File: src/rtl/logic_op_sequencer_pkg.sv
// Shared types and constants for the logic-unit operand/opcode sequencer.
// The opcode values match the logic unit's own decode of opcode[1:0].
package logic_op_sequencer_pkg;

  localparam int OPW_DEF  = 5;
  localparam int RESW_DEF = 9;

  typedef enum logic [1:0] {
    IDLE    = 2'd0,
    ISSUE   = 2'd1,
    CAPTURE = 2'd2,
    DRAIN   = 2'd3
  } state_t;

  localparam logic [1:0] OP_OR   = 2'd0;
  localparam logic [1:0] OP_AND  = 2'd1;
  localparam logic [1:0] OP_NAND = 2'd2;
  localparam logic [1:0] OP_NOR  = 2'd3;

  // Index of the lowest set bit. Only called with a non-zero mask.
  function automatic logic [1:0] lowest_idx(input logic [3:0] m);
    if (m[0])      return OP_OR;
    else if (m[1]) return OP_AND;
    else if (m[2]) return OP_NAND;
    else           return OP_NOR;
  endfunction

endpackage

File: src/rtl/logic_op_sequencer_if.sv
// Result stream port: show-ahead {opcode,result} entries on a valid/ready handshake.
interface logic_op_sequencer_if #(parameter int RESW = 9);
  logic            out_valid;
  logic            out_ready;
  logic [1:0]      out_opcode;
  logic [RESW-1:0] out_data;

  modport master (output out_valid, out_opcode, out_data, input out_ready);
  modport slave  (input out_valid, out_opcode, out_data, output out_ready);
endinterface

File: src/rtl/logic_op_sequencer_res_fifo.sv
// Show-ahead result FIFO; push and pop may coincide at any fill level, including full.
module logic_res_fifo #(
  parameter int W     = 11,
  parameter int DEPTH = 4
) (
  input  logic         clk,
  input  logic         rst_n,
  input  logic         push,
  input  logic [W-1:0] din,
  input  logic         pop,
  output logic [W-1:0] dout,
  output logic         full,
  output logic         empty
);
  localparam int AW = $clog2(DEPTH);

  logic [W-1:0]  mem [DEPTH];
  logic [AW-1:0] wr_ptr, rd_ptr;
  logic [AW:0]   count;
  logic          do_push, do_pop;

  assign full    = (count == (AW+1)'(DEPTH));
  assign empty   = (count == '0);
  assign do_pop  = pop && !empty;
  // A push into a full FIFO is only taken when the head leaves in the same cycle.
  assign do_push = push && (!full || do_pop);
  assign dout    = empty ? '0 : mem[rd_ptr];

  always_ff @(posedge clk or negedge rst_n) begin
    if (!rst_n) begin
      wr_ptr <= '0;
      rd_ptr <= '0;
      count  <= '0;
    end else begin
      if (do_push) wr_ptr <= wr_ptr + 1'b1;
      if (do_pop)  rd_ptr <= rd_ptr + 1'b1;
      count <= count + (AW+1)'(do_push) - (AW+1)'(do_pop);
    end
  end

  always_ff @(posedge clk) begin
    if (do_push) mem[wr_ptr] <= din;
  end

endmodule

File: src/rtl/logic_op_sequencer.sv
// Drives one operand pair through each enabled logic-unit opcode in ascending
// order and streams the captured {opcode,result} pairs out through a FIFO.
module logic_op_sequencer
  import logic_op_sequencer_pkg::*;
#(
  parameter int OPW        = OPW_DEF,
  parameter int RESW       = RESW_DEF,
  parameter int FIFO_DEPTH = 4
) (
  input  logic                   clk,
  input  logic                   rst_n,
  input  logic                   start,
  input  logic [OPW-1:0]         op_a,
  input  logic [OPW-1:0]         op_b,
  input  logic [3:0]             op_mask,
  output logic                   busy,
  output logic [OPW-1:0]         drv_in1,
  output logic [OPW-1:0]         drv_in2,
  output logic [2:0]             drv_opcode,
  input  logic [RESW-1:0]        res_logic,
  output logic                   done,
  logic_op_sequencer_if.master   rsp
);

  state_t         state, state_nx;
  logic [OPW-1:0] a_q, b_q;
  logic [3:0]     pend, pend_left;
  logic           accept, issue_go, push, pop, done_nx, finish;
  logic           fifo_full, fifo_empty;
  logic [RESW+1:0] fifo_dout;

  assign pend_left = pend & ~(4'b0001 << drv_opcode[1:0]);

  always_ff @(posedge clk or negedge rst_n) begin
    if (!rst_n) state <= IDLE;
    else        state <= state_nx;
  end

  always_comb begin
    state_nx = state;
    case (state)
      IDLE:    if (start) state_nx = (op_mask == 4'b0) ? DRAIN : ISSUE;
      ISSUE:   if (!fifo_full) state_nx = CAPTURE;
      CAPTURE: state_nx = (pend_left != 4'b0) ? ISSUE : DRAIN;
      DRAIN:   if (done) state_nx = IDLE;
      default: state_nx = IDLE;
    endcase
  end

  // done is registered, so DRAIN is held through the pulse and busy drops after it.
  always_comb begin
    accept   = (state == IDLE) && start;
    issue_go = (state == ISSUE) && !fifo_full;
    push     = (state == CAPTURE);
    done_nx  = (state == DRAIN) && fifo_empty && !done;
    finish   = (state == DRAIN) && done;
  end

  always_ff @(posedge clk or negedge rst_n) begin
    if (!rst_n) begin
      a_q        <= '0;
      b_q        <= '0;
      pend       <= '0;
      busy       <= 1'b0;
      done       <= 1'b0;
      drv_in1    <= '0;
      drv_in2    <= '0;
      drv_opcode <= '0;
    end else begin
      done <= done_nx;
      if (accept) begin
        a_q  <= op_a;
        b_q  <= op_b;
        pend <= op_mask;
        busy <= 1'b1;
      end
      if (issue_go) begin
        drv_in1    <= a_q;
        drv_in2    <= b_q;
        drv_opcode <= {1'b0, lowest_idx(pend)};
      end
      if (push)   pend <= pend_left;
      if (finish) busy <= 1'b0;
    end
  end

  assign pop = rsp.out_valid && rsp.out_ready;

  logic_res_fifo #(.W(RESW + 2), .DEPTH(FIFO_DEPTH)) u_fifo (
    .clk   (clk),
    .rst_n (rst_n),
    .push  (push),
    .din   ({drv_opcode[1:0], res_logic}),
    .pop   (pop),
    .dout  (fifo_dout),
    .full  (fifo_full),
    .empty (fifo_empty)
  );

  assign rsp.out_valid  = !fifo_empty;
  assign rsp.out_opcode = fifo_dout[RESW+1:RESW];
  assign rsp.out_data   = fifo_dout[RESW-1:0];

endmodule
File: src/flat_wrapper.sv
// flat-port wrapper written by rule: the top's interface ports become plain ports
module logic_op_sequencer_flat import logic_op_sequencer_pkg::*;
#(
  parameter int OPW        = OPW_DEF,
  parameter int RESW       = RESW_DEF,
  parameter int FIFO_DEPTH = 4
)
  (clk, rst_n, start, op_a, op_b, op_mask, busy, drv_in1, drv_in2, drv_opcode, res_logic, done, rsp_out_valid, rsp_out_opcode, rsp_out_data, rsp_out_ready);
  logic_op_sequencer_if #(.RESW(RESW)) rsp_i ();
  input  logic clk;
  input  logic rst_n;
  input  logic start;
  input  logic [OPW-1:0] op_a;
  input  logic [OPW-1:0] op_b;
  input  logic [3:0] op_mask;
  output logic busy;
  output logic [OPW-1:0] drv_in1;
  output logic [OPW-1:0] drv_in2;
  output logic [2:0] drv_opcode;
  input  logic [RESW-1:0] res_logic;
  output logic done;
  output wire logic [$bits(rsp_i.out_valid)-1:0] rsp_out_valid;
  output wire logic [$bits(rsp_i.out_opcode)-1:0] rsp_out_opcode;
  output wire logic [$bits(rsp_i.out_data)-1:0] rsp_out_data;
  input wire logic [$bits(rsp_i.out_ready)-1:0] rsp_out_ready;
  assign rsp_out_valid = rsp_i.out_valid;
  assign rsp_out_opcode = rsp_i.out_opcode;
  assign rsp_out_data = rsp_i.out_data;
  assign rsp_i.out_ready = rsp_out_ready;
  logic_op_sequencer #(.OPW(OPW), .RESW(RESW), .FIFO_DEPTH(FIFO_DEPTH)) u_core (.clk(clk), .rst_n(rst_n), .start(start), .op_a(op_a), .op_b(op_b), .op_mask(op_mask), .busy(busy), .drv_in1(drv_in1), .drv_in2(drv_in2), .drv_opcode(drv_opcode), .res_logic(res_logic), .done(done), .rsp(rsp_i));
endmodule
File: config.mk
export PLATFORM = asap7
export DESIGN_NAME = logic_op_sequencer_flat
export DESIGN_NICKNAME = d
export VERILOG_FILES = /design/src/rtl/logic_op_sequencer_pkg.sv /design/src/rtl/logic_op_sequencer_if.sv /design/src/rtl/logic_op_sequencer_res_fifo.sv /design/src/rtl/logic_op_sequencer.sv /design/src/flat_wrapper.sv
export SDC_FILE = /design/constraint.sdc
export NUM_CORES = 1
export LEC_CHECK = 0
export BUFFER_PORTS_ARGS = -buffer_cell BUFx2_ASAP7_75t_R
export CAP_MARGIN = 20
export CELL_PAD_IN_SITES_DETAIL_PLACEMENT = 1
export CELL_PAD_IN_SITES_GLOBAL_PLACEMENT = 1
export CORE_UTILIZATION = 47
export CORNER = WC
export CTS_CLUSTER_DIAMETER = 25
export DETAILED_ROUTE_END_ITERATION = 7
export PLACE_DENSITY = 0.89
export SYNTH_ARGS = -nofsm -noshare
export SYNTH_HDL_FRONTEND = slang
export SYNTH_SLANG_ARGS = --single-unit
export TNS_END_PERCENT = 10
File: constraint.sdc
# times in ps, capacitances in fF
create_clock -name clk -period 635 [get_ports clk]
set_clock_uncertainty 5 [all_clocks]
set_input_delay 63.5 -clock clk [delete_from_list [all_inputs] [get_ports clk]]
set_output_delay 63.5 -clock clk [all_outputs]
set_load 10 [all_outputs]
# Word level (Yosys, flattened, before mapping)
# Memory sizes are Yosys's and may differ from the RTL's.
# Index checks and enable logic that the tools add are counted.
[classes] n_eq_ne=7 reduce_logical=19 bitwise=2 muxes=16 add_sub_neg=4 shifts=1
[ops] cell="$mux 2" n=7
[ops] cell="$mux 11" n=1
[ops] cell="$logic_and 1x1->1" n=8
[ops] cell="$mux 4" n=2
[ops] cell="$pmux 2 s4" n=1
[ops] cell="$mux 1" n=5
[ops] cell="$add 2x1->2 const B" n=2
[ops] cell="$and 4x4->4" n=1
[ops] cell="$eq 2x2->1 const B" n=2
[ops] cell="$logic_not 4->1" n=1
[ops] cell="$ne 2x2->1 const B" n=2
[ops] cell="$not 4->4" n=1
[ops] cell="$reduce_bool 2->1" n=2
[ops] cell="$reduce_bool 4->1" n=1
[ops] cell="$shl 1x2->4 const A" n=1
[ops] cell="$add 3x1->3" n=1
[ops] cell="$eq 3x3->1 const B" n=1
[ops] cell="$logic_not 1->1" n=3
[ops] cell="$logic_not 3->1" n=1
[ops] cell="$reduce_and 3->1" n=1
[ops] cell="$sub 3x1->3" n=1
[ops] cell="$eq 2x1->1 const B" n=1
[ops] cell="$logic_not 2->1" n=1
[ops] cell="$ne 2x1->1 const B" n=1
[ops] cell="$logic_or 1x1->1" n=1
[word_totals] n_memories=1 ram_bits=44 inputBits=27 regBits=37 elab_cells=62
[memory_table] memory="u_core.u_fifo.mem" words=4 width=11 read_ports=1 rd_ports_with_merged_regs=0 write_ports=1 line_no="logic_op_sequencer_res_fifo.sv:17" rtl="logic [W-1:0] mem [DEPTH];"

# Logic depth before layout (Yosys ltp)
[logic_depth] ltp_word=8 mapped_depth=8 mapped_depth_nobuf=7

# By module
# From an unflattened synthesis, not the netlist that was laid out.
[unflattened] cells_unflattened=421 area_unflattened_um2=58.539
[modules_own_cells] mod="logic_res_fifo" instances=1 area_each_um2=37.062 cells_each=276
[modules_own_cells] mod="logic_op_sequencer" instances=1 area_each_um2=21.476 cells_each=145

# Worst setup path after synthesis
# Ideal clock, no wire load.
[synth_timing] kind="flip-flop to flip-flop" from="reg u_core.u_fifo.count[1]" to="reg u_core.u_fifo.count[2]" period_less_slack_ps=479.5 t_required_ps=595.4 n_path_buf=0 t_arrival_ps=439.9 path_stages_with_launch=8 slack_ps=155.5 setup_ps=34.6 path_cell_list="DFFASRHQNx1 > NAND3x1 > OA211x2 > AO31x2 > AND2x2 > FAx1 > XNOR2x2 > XNOR2x2"
[synth_via] elab_chain_len=8
[synth_rtl] item="start: declaration" line_no="logic_op_sequencer_res_fifo.sv:19" rtl="logic [AW:0] count;"
[synth_rtl] item="start signal: assignment" line_no="logic_op_sequencer_res_fifo.sv:37" rtl="count <= count + (AW+1)'(do_push) - (AW+1)'(do_pop);"
[synth_rtl] item="$logic_not 3->1" line_no="logic_op_sequencer_res_fifo.sv:23" rtl="assign empty = (count == '0);"
[synth_rtl] item="$logic_not 1->1" line_no="logic_op_sequencer_res_fifo.sv:24, logic_op_sequencer.sv:100"
[synth_rtl] item="$logic_and 1x1->1" line_no="logic_op_sequencer.sv:87" rtl="assign pop = rsp.out_valid && rsp.out_ready;"
[synth_rtl] item="$logic_and 1x1->1" line_no="logic_op_sequencer_res_fifo.sv:24" rtl="assign do_pop = pop && !empty;"
[synth_rtl] item="$logic_or 1x1->1" line_no="logic_op_sequencer_res_fifo.sv:26" rtl="assign do_push = push && (!full || do_pop);"
[synth_rtl] item="$logic_and 1x1->1" line_no="logic_op_sequencer_res_fifo.sv:26"
[synth_rtl] item="$add 3x1->3" line_no="logic_op_sequencer_res_fifo.sv:37"
[synth_rtl] item="$sub 3x1->3 *" line_no="logic_op_sequencer_res_fifo.sv:37"
# Every way passes the cells marked *; elsewhere a longest branch is shown, timed or not.
# A chain may end at the register's enable or synchronous reset.

# Worst setup path after layout
[layout_timing] from="reg u_core.u_fifo.rd_ptr[0]" to="out rsp_out_data[3]"
[layout_via] elab_chain_len=2
[layout_rtl] item="start: declaration" line_no="logic_op_sequencer_res_fifo.sv:18" rtl="logic [AW-1:0] wr_ptr, rd_ptr;"
[layout_rtl] item="start signal: assignment" line_no="logic_op_sequencer_res_fifo.sv:36" rtl="if (do_pop) rd_ptr <= rd_ptr + 1'b1;"
[layout_rtl] item="$mem_v2 4x11"
[layout_rtl] item="$mux 11" line_no="logic_op_sequencer_res_fifo.sv:27" rtl="assign dout = empty ? '0 : mem[rd_ptr];"
[layout_rtl] item="end: declaration" line_no="flat_wrapper.sv:24" rtl="output wire logic [$bits(rsp_i.out_data)-1:0] rsp_out_data;"
# No other way between the ends.

==> impl_results.md <==
* Synth area leaders: DFFASRHQNx1 24%, DFFHQNx1 22%, AO21x1 7.4%, NAND2x1 5.5%, OA21x2 5.4%
* Power per cell area at 11500 nW/um^2
* Setup WS pre-CTS at 147 ps
* Yosys top cell by area: DFFASRHQNx1
* Io pins at 54
* Yosys top cell area share at 0.239
* Routability-driven placement congestion ratio at 0.523
* Cts hold-fix bufs at 15
* Aggregate global-route resource usage at 0.0833
* Layout Nets at 550
* CTS H-tree depth at 3
* Fin worst setup slack at 69.4 ps
* Worst setup EP type: output pin
* Synth Area per Inst at 0.137 sq um
* CTS sink count at 81
* Flops & latches, synth at 81
* Synth-to-layout area growth at 14.1%
* TritonCTS Buffers at 9
* Die ar. at 174 sq um
* Main flop type after synthesis: DFFHQNx1
* Distinct cells, synth at 37
* Worst-Skew Late Latency at 93 ps
* Initial DRC count at 80
* CTS tree: done
* First-pass DRT Iterations at 4
* Core ar. at 123 sq um
* Final-layout fill cell count at 871
* Period Utilization, post-route at 0.891
* Worst setup path class: flop to output pin
* Seq/Total Area, Yosys at 0.457
* Grt total ovfl at 0
* DP Wirelength at 785 um
* Antenna diode count at 0
* Final Hold Viols at 0
* Vias at 4011
* CP Data Required Time at 567 ps
* Setup TNS at 0 ps
* Max Cap Viol at 0
* DR vias/cell at 6.59
* Result of the run: finished, final reports clean
* Die X at 13.2 um
* Peak Freq at 1770 MHz
* Mapped Area at 58.8 sq um
* RSZ-0062 raised after global routing: false
* Cts repair resizes at 0
* Min-Delay Path Class: input port to flop
* Max Root-Sink Buffers at 2
* Max rail drop VDD at 5.96 mV
* Clk pin slew, worst setup/hold paths at 37 ps
* Post-CTS Setup Bufs at 0
* LEAKAGE at 646 nW
* Vias in the first global route at 3890
* Port Buffers at 52
* Largest net degree at the start of global routing at 45
* Synth Warn # at 1
* Max-slew headroom at the worst pin at 0.215
* Worst-Margin Slew at 251 ps
* Root Buffer: BUFx4
* Area occupied by multi-input gates at 26.2 sq um
* Syn Inst Count at 428
* Largest fanout on the critical path at 44
* First-pass GRT wire length at 1880 um
* Final Setup Violations at 0
* CP startpoint kind: flop
* Total wire length at 1150 um
* Slew Limit Fails at 0
* Post-DRT Antenna Nets at 0
* Final non-filler cell total at 609
* Share of post-route cells with drive strength above 1 at 0.357
* Register area at 26.9 sq um
* Starting Density at 0.477
* DR WL/cell at 1.88 um
* Final Critical Period at 566 ps
* Die span in y at 13.2 um
* CP Data Arrival Time at 497 ps
* Post-synth ARST share at 0.457
* Total Power at 0.773 mW
* FP Rows at 41
* Inst Count DP at 574
* Drc violations at 0
per-stage QoR:
stage	hold WS [ps]	util	instance area [sq um]
2_1_floorplan	30.3	-	60.3
3_3_place_gp	75.3	0.520	64.0
4_1_cts	0.729	0.542	66.7
5_1_grt	0.253	0.544	67.0
3_5_place_dp	77.4	0.520	64.0
6_report	4.30	0.544	67.0
sequential cells by signal (all words and copies together), names as in the netlist, 2 cells and up:
name                  flops
u_core.drv_in1            5
u_core.drv_in2            5
u_core.b_q                5
u_core.u_fifo.rd_ptr      2
u_core.pend               4
u_core.a_q                5
u_core.drv_opcode         2
u_core.u_fifo.mem        44
u_core.state              2
u_core.u_fifo.count       3
u_core.u_fifo.wr_ptr      2
critical path, stage by stage (launching register included):
cell and delay, ps:
DFFASRHQNx1 100, BUFx3 107, NAND2x1 31, OA211x2 63, OA21x2 37, BUFx2 54
cell usage after synthesis (all sizes together), types with 10 or more instances:
| library cell | instances |
|---|---|
| OA21 | 31 |
| BUF | 33 |
| OA211 | 25 |
| AO21 | 61 |
| DFFASRHQN | 37 |
| INV | 54 |
| DFFHQN | 44 |
| NOR2 | 15 |
| AND2 | 10 |
| AOI21 | 24 |
| AND3 | 27 |
| NAND2 | 41 |
logic make-up after synthesis:
logic type / share of synthesized area
xor gates and xnor gates: 0.0139
buffers and inverters: 0.0955
and+or+nand+nor: 0.163
AOI/OAI and AO/OA: 0.266
adders and majority gates: 0.00347
other: 0.00149
DFF: 0.457
final cells by class:
cell class / count / share of cell area
clock inverter: 2 / 0.00218
inverter: 54 / 0.0357
tap: 82 / 0.0357
sequential: 81 / 0.401
multi-input combinational: 258 / 0.391
timing repair buffer: 80 / 0.0877
tie: 38 / 0.0248
clock buffer: 14 / 0.0224
cells in the final DEF (no fill, tap or decap), types with 4 or more instances in the layout:
cell         count
BUFx2           79
AOI21x1         24
XNOR2x2          4
AO21x1          50
INVx1           52
DFFHQNx1        44
OA21x2          31
AND2x2           8
NAND2x2          4
OA211x2         25
BUFx4            9
AO21x2          11
AND3x1          26
NAND2x1         37
TIEHIx1         37
DFFASRHQNx1     37
NOR2x1          15
layer usage:
metal	wire length, um	global-route usage	vias to the layer above
M2	448	0.190	2214
M7	0	0	-
M6	0	0	0
M1	-	-	1571
M5	46	0.0358	0
M3	579	0.167	177
M4	70	0.0165	49
where the power goes:
part	switching, mW	internal [mW]
clock	0.0388	0.0330
sequential	0.0447	0.221
combinational	0.252	0.183
total	0.336	0.437
final timing paths:
| kind | from | to | slack [ps] | depth (start not counted) |
|---|---|---|---|---|
| max | u_core.u_fifo.rd_ptr[0] | rsp_out_data[3] | 69 | 5 |
| min | res_logic[5] | u_core.u_fifo.mem[2][5] | 4 | 2 |
| max reg2reg | u_core.u_fifo.count[1] | u_core.u_fifo.mem[1][4] | 137 | 5 |
| min reg2reg | u_core.u_fifo.mem[0][9] | u_core.u_fifo.mem[0][9] | 78 | 1 |
| max in group asynchronous | rst_n | u_core.drv_in2[3] | 555 | 1 |
| min in group asynchronous | rst_n | u_core.pend[2] | 9 | 1 |
(Power assumes the default switching activity.)
